<file path="src/rtl/stage_bus_if.sv">
// Producer/consumer bus for stage_bus_fifo: push side, pop side, occupancy and error flags.
// The FIFO connects through the slave modport; the stage logic uses master.
interface stage_bus_if #(
    parameter int unsigned DATA_W = 64,
    parameter int unsigned DEPTH  = 4
);
    localparam int unsigned CntW = $clog2(DEPTH + 1);

    logic              flush;
    logic              send_en;
    logic [DATA_W-1:0] send_data;
    logic              can_send;
    logic              almost_full;
    logic              recv_en;
    logic [DATA_W-1:0] recv_data;
    logic              can_receive;
    logic [CntW-1:0]   count;
    logic              overflow_err;
    logic              underflow_err;
    logic              err_clear;

    modport master (
        output flush, send_en, send_data, recv_en, err_clear,
        input  can_send, almost_full, recv_data, can_receive, count,
               overflow_err, underflow_err
    );

    modport slave (
        input  flush, send_en, send_data, recv_en, err_clear,
        output can_send, almost_full, recv_data, can_receive, count,
               overflow_err, underflow_err
    );
endinterface

</file>
<file path="src/rtl/stage_bus_fifo.sv">
// DEPTH-entry inter-stage packet FIFO with flush, occupancy and almost-full reporting.
// Define STAGE_BUS_ERR_CHECK_EN to enable the sticky overflow/underflow flags.
module stage_bus_fifo #(
    parameter int unsigned DATA_W          = 64,
    parameter int unsigned DEPTH           = 4,
    parameter int unsigned ALMOST_FULL_LVL = DEPTH - 1
) (
    input logic        clk,
    input logic        rst_n,
    stage_bus_if.slave bus
);
    localparam int unsigned PtrW = $clog2(DEPTH);
    localparam int unsigned CntW = $clog2(DEPTH + 1);

    logic [DATA_W-1:0] mem_q [DEPTH];
    logic [DATA_W-1:0] mem_d [DEPTH];
    logic [PtrW-1:0]   wr_ptr_q, wr_ptr_d;
    logic [PtrW-1:0]   rd_ptr_q, rd_ptr_d;
    logic [CntW-1:0]   count_q, count_d;

    logic full, empty, push, pop;

    assign full  = (count_q == CntW'(DEPTH));
    assign empty = (count_q == '0);
    // Qualified against pre-edge state: a pop never frees room for a push while full.
    assign push  = bus.send_en & ~full;
    assign pop   = bus.recv_en & ~empty;

    always_comb begin
        mem_d    = mem_q;
        wr_ptr_d = wr_ptr_q;
        rd_ptr_d = rd_ptr_q;
        count_d  = count_q;
        if (bus.flush) begin
            wr_ptr_d = '0;
            rd_ptr_d = '0;
            count_d  = '0;
        end else begin
            if (push) begin
                mem_d[wr_ptr_q] = bus.send_data;
                wr_ptr_d        = wr_ptr_q + PtrW'(1);
            end
            if (pop) begin
                rd_ptr_d = rd_ptr_q + PtrW'(1);
            end
            case ({push, pop})
                2'b10:   count_d = count_q + CntW'(1);
                2'b01:   count_d = count_q - CntW'(1);
                default: count_d = count_q;
            endcase
        end
    end

    always_ff @(posedge clk or negedge rst_n) begin
        if (!rst_n) begin
            for (int i = 0; i < DEPTH; i++) begin
                mem_q[i] <= '0;
            end
            wr_ptr_q <= '0;
            rd_ptr_q <= '0;
            count_q  <= '0;
        end else begin
            mem_q    <= mem_d;
            wr_ptr_q <= wr_ptr_d;
            rd_ptr_q <= rd_ptr_d;
            count_q  <= count_d;
        end
    end

    assign bus.can_send    = ~full;
    assign bus.can_receive = ~empty;
    assign bus.almost_full = (count_q >= CntW'(ALMOST_FULL_LVL));
    assign bus.count       = count_q;
    assign bus.recv_data   = mem_q[rd_ptr_q];

`ifdef STAGE_BUS_ERR_CHECK_EN
    logic overflow_q, overflow_d;
    logic underflow_q, underflow_d;

    // Set has priority over clear; flush does not mask the set condition.
    always_comb begin
        overflow_d  = overflow_q;
        underflow_d = underflow_q;
        if (bus.err_clear) begin
            overflow_d  = 1'b0;
            underflow_d = 1'b0;
        end
        if (bus.send_en & full) begin
            overflow_d = 1'b1;
        end
        if (bus.recv_en & empty) begin
            underflow_d = 1'b1;
        end
    end

    always_ff @(posedge clk or negedge rst_n) begin
        if (!rst_n) begin
            overflow_q  <= 1'b0;
            underflow_q <= 1'b0;
        end else begin
            overflow_q  <= overflow_d;
            underflow_q <= underflow_d;
        end
    end

    assign bus.overflow_err  = overflow_q;
    assign bus.underflow_err = underflow_q;
`else
    logic unused_err_clear;

    assign unused_err_clear  = bus.err_clear;
    assign bus.overflow_err  = 1'b0;
    assign bus.underflow_err = 1'b0;
`endif
endmodule

</file>
<file path="src/flat_wrapper.sv">
// flat-port wrapper written by rule: the top's interface ports become plain ports
module stage_bus_fifo_flat 
#(
    parameter int unsigned DATA_W          = 64,
    parameter int unsigned DEPTH           = 4,
    parameter int unsigned ALMOST_FULL_LVL = DEPTH - 1
)
  (clk, rst_n, bus_flush, bus_send_en, bus_send_data, bus_recv_en, bus_err_clear, bus_can_send, bus_almost_full, bus_recv_data, bus_can_receive, bus_count, bus_overflow_err, bus_underflow_err);
  stage_bus_if #(.DATA_W(DATA_W), .DEPTH(DEPTH)) bus_i ();
  input logic clk;
  input logic rst_n;
  input wire logic [$bits(bus_i.flush)-1:0] bus_flush;
  input wire logic [$bits(bus_i.send_en)-1:0] bus_send_en;
  input wire logic [$bits(bus_i.send_data)-1:0] bus_send_data;
  input wire logic [$bits(bus_i.recv_en)-1:0] bus_recv_en;
  input wire logic [$bits(bus_i.err_clear)-1:0] bus_err_clear;
  output wire logic [$bits(bus_i.can_send)-1:0] bus_can_send;
  output wire logic [$bits(bus_i.almost_full)-1:0] bus_almost_full;
  output wire logic [$bits(bus_i.recv_data)-1:0] bus_recv_data;
  output wire logic [$bits(bus_i.can_receive)-1:0] bus_can_receive;
  output wire logic [$bits(bus_i.count)-1:0] bus_count;
  output wire logic [$bits(bus_i.overflow_err)-1:0] bus_overflow_err;
  output wire logic [$bits(bus_i.underflow_err)-1:0] bus_underflow_err;
  assign bus_i.flush = bus_flush;
  assign bus_i.send_en = bus_send_en;
  assign bus_i.send_data = bus_send_data;
  assign bus_i.recv_en = bus_recv_en;
  assign bus_i.err_clear = bus_err_clear;
  assign bus_can_send = bus_i.can_send;
  assign bus_almost_full = bus_i.almost_full;
  assign bus_recv_data = bus_i.recv_data;
  assign bus_can_receive = bus_i.can_receive;
  assign bus_count = bus_i.count;
  assign bus_overflow_err = bus_i.overflow_err;
  assign bus_underflow_err = bus_i.underflow_err;
  stage_bus_fifo #(.DATA_W(DATA_W), .DEPTH(DEPTH), .ALMOST_FULL_LVL(ALMOST_FULL_LVL)) u_core (.clk(clk), .rst_n(rst_n), .bus(bus_i));
endmodule
</file>
<file path="config.mk">
export PLATFORM = asap7
export DESIGN_NAME = stage_bus_fifo_flat
export DESIGN_NICKNAME = d
export VERILOG_FILES = /design/src/rtl/stage_bus_if.sv /design/src/rtl/stage_bus_fifo.sv /design/src/flat_wrapper.sv
export SDC_FILE = /design/constraint.sdc
export NUM_CORES = 1
export LEC_CHECK = 0
export BUFFER_PORTS_ARGS = -buffer_cell BUFx2_ASAP7_75t_R
export CELL_PAD_IN_SITES_DETAIL_PLACEMENT = 0
export CELL_PAD_IN_SITES_GLOBAL_PLACEMENT = 1
export CORE_ASPECT_RATIO = 0.8
export CORE_MARGIN = 2
export CORE_UTILIZATION = 49
export CORNER = WC
export CTS_CLUSTER_DIAMETER = 10
export CTS_CLUSTER_SIZE = 10
export DETAILED_ROUTE_END_ITERATION = 7
export PLACE_DENSITY_LB_ADDON = 0.1
export SYNTH_ARGS = -nofsm -noshare
export SYNTH_HDL_FRONTEND = slang
export SYNTH_SLANG_ARGS = --single-unit
</file>
<file path="constraint.sdc">
# times in ps, capacitances in fF
create_clock -name clk -period 450 [get_ports clk]
set_clock_uncertainty 10 [all_clocks]
set_input_delay 45 -clock clk [delete_from_list [all_inputs] [get_ports clk]]
set_output_delay 45 -clock clk [all_outputs]
set_load 0.5 [all_outputs]
</file>
==> flow_summary.ini <==
[final_layout]
ff_latch_area_um2 = 99.7
multiInputGateArea_um2 = 87.8
drive_gt1_share_pct = 37.8
syn_to_final_growth_pct = 26.3
nets = 2183
instances_no_fill = 2249
fill_cells = 2364
diodes = 0

[sta]
grt_setup_unrepaired = true
worst_pin_slew_ps = 248
maxSlewHeadroom_pct = 22.4
final_max_slew_viol_count = 0
timing.fmax_mhz = 1820
min_period_over_period_pct = 122
fin_crit_ps = 549
hold_violations = 0
fin_ws_ps = -98.7
setup_violations = 257
setup-tns-final_ps = -9811

[floorplan]
dieArea_um2 = 621
io_pins = 142
die_h_um = 22.7
coreArea_um2 = 427
fp.dieW_um = 27.4
fp-row-count = 68
start_util_pct = 50.0

[synth]
synthesis.area_um2 = 214
synth_top_area_cell = DFFASRHQNx1
synth-seq-area-share_pct = 46.6
ys_ff_latch = 263
ys.warnings.count = 1
avgSynthCellArea_um2 = 0.144
postSynthCellCount = 1484
netlist.area_leader.share_pct = 46.6
netlist_top_cells_area = DFFASRHQNx1 (47%), AND4x1 (9.2%), AO21x2 (9.0%), AO21x1 (8.1%), INVx1 (4.1%)
synth_cell_types = 29

[setup_path]
cp-startpoint = u_core.rd_ptr_q[0]
critPathKind = reg2out
r2r_slack_ps = -54
ff2ff_path_depth = 10
rr_startpoint = u_core.bus.count[1]
r2r-end = u_core.mem_q[63]
end_kind = output port
cp.arrival_ps = 494
cp_max_fo = 17
critPathRequiredTime_ps = 395
cp-start-kind = flop
crit_path_end = bus_recv_data[57]

[placement]
numPortBuffers = 138
placed_cells = 1931
dp_slack_ps = 17.7
dp_hpwl_um = 3070
place_congestion = 0.539

[global_routing]
grt_pass1_wl_um = 8260
grt_pass1_vias = 15000
overflow = 0
grt_max_degree = 65
grt.total_usage_pct = 10.3

[run]
max-cap-violations = 0

[route]
wire_per_inst_um = 2.58
drcViolationCount = 0
viasPerCell = 7.59
drtPass1Iterations = 4
postRouteAntennaNets = 0
drt-initial-drc-count = 365
vias = 17100
routed_wl_um = 5800

[status]
violations = negative setup slack
outcome = complete, but fails checks

[clock_network]
clk_pin_slew_worst_paths_ps = 18
root_buffer = BUFx8
clockBufferDepth = 3
numCtsBuffers = 30
tritoncts = done
clock-sinks = 263
htree_levels = 1
insertion_delay_ps = 140

[hold_path]
hp-class = in2reg
hp-start = bus_send_data[20]

[pwr]
power_w = 0.00202
p_leak_nw = 3110
ir_worst_vdd_uv = 2710
p_per_area_nw_per_um2 = 7490
-- synthesized netlist by cell type --
cell type and instances:
OR2x2 1, XOR2x2 1, BUFx6f 20, OA211x2 66, AND3x1 4, AND4x1 192, DFFASRHQNx1 263, NAND3x2 3
TIEHIx1 1, NAND2x2 1, BUFx12f 33, AND2x6 1, NOR2x1 64, AND2x2 4, AOI22x1 1, OAI21x1 2
TIELOx1 1, XNOR2x2 3, AOI21x1 66, OR3x1 6, AO21x1 198, INVx4 1, AO21x2 188, BUFx3 5
OA21x2 2, NAND2x1 64, BUFx2 92, INVx2 1, INVx1 200
-- placed cells by master (no fill, tap or decap), types with 2 or more instances in the layout --
master,n
AND3x1,3
AOI21x1,66
TIEHIx1,263
BUFx8,5
AND2x6,4
INVx2,3
AO21x1,198
NOR2x1,63
INVx3,2
TIELOx1,2
BUFx4f,7
BUFx3,49
NAND2x2,4
NAND3x2,3
OAI21x1,2
OR3x1,6
AND2x4,4
INVx4,2
AO21x2,188
BUFx12f,43
OA211x2,66
BUFx2,328
BUFx6f,42
OA21x2,2
BUFx16f,32
NAND2x1,61
INVx1,195
DFFASRHQNx1,263
AND2x2,3
AND4x1,192
XNOR2x2,3
BUFx5,3
-- logic make-up after synthesis --
family,count (synthesis),share of synthesized area [%]
compound gates,523,24.5
simple gates,340,15.6
other cells,2,0.0409
flops,263,46.6
buf+inv,352,12.9
xor+xnor,4,0.300
-- layout make-up --
| class | count | area share (%) |
|---|---|---|
| Timing Repair Buffer | 478 | 17.9 |
| Clock inverter | 1 | 0.0432 |
| Sequential cell | 263 | 36.9 |
| Clock buffer | 31 | 3.52 |
| Tie cell | 265 | 4.29 |
| Tap cell | 136 | 1.47 |
| Inverter | 202 | 3.34 |
| Multi-Input combinational cell | 873 | 32.5 |
-- how the worst min path moves through the flow --
stage | cells after the start | to | slack, ps
final | 5 | u_core.mem_q[20] | 7
after global routing | 5 | u_core.mem_q[20] | 2
after CTS | 5 | u_core.mem_q[15] | 2
after detailed placement | 1 | u_core.mem_q[38] | 58
after global placement | 1 | u_core.mem_q[38] | 59
after floorplan | 0 | u_core.bus.count[0] | 7
-- timing repair --
action                     in CTS  in global routing
setup buffers                   9                 31
gates cloned                    8                 32
setup endpoints to repair      66                277
hold endpoints to repair      363                 14
hold buffers                  207                 14
pin swaps                       6                136
-- metrics by stage --
| stage | cell area, µm² | hold slack, ps | util (%) |
|---|---|---|---|
| global route | 270 | 1.57 | 63.2 |
| finish | 270 | 7.07 | 63.2 |
| floorplan | 225 | 6.75 | - |
| detailed placement | 227 | 58.5 | 53.2 |
| CTS | 257 | 1.65 | 60.1 |
| global placement | 227 | 58.7 | 53.2 |
-- worst max-delay path, stage by stage, from the launching register on --
cell and delay, ps:
DFFASRHQNx1 98, BUFx6f 50, BUFx6f 48, NAND2x1 18, OA211x2 55, AO21x1 43
BUFx2 36
-- report_power, final --
part | internal (W) | total (W) | leakage [nW] | switching (W)
combinational | 0.000368 | 0.000659 | 2320 | 0.000288
sequential | 0.000695 | 0.000795 | 581 | 0.000100
clock | 0.000354 | 0.000570 | 210 | 0.000216
total | 0.00142 | 0.00202 | 3110 | 0.000604
-- state kept, by name, summed over array words and instances, names as in the netlist --
name and count:
u_core.bus.count 3, u_core.mem_q 256, u_core.rd_ptr_q 2, u_core.wr_ptr_q 2
-- per-layer routing --
layer	routed length [µm]	GRT usage [%]	part of all wire, %	vias up
M5	159	1.67	2.7	0
M6	0	0	0	0
M4	708	2.27	12	132
M1	-	-	-	6079
M2	2100	25.0	36	9614
M7	0	0	0	-
M3	2830	21.2	49	1250
No activity file was read; power rests on OpenSTA's default activity.
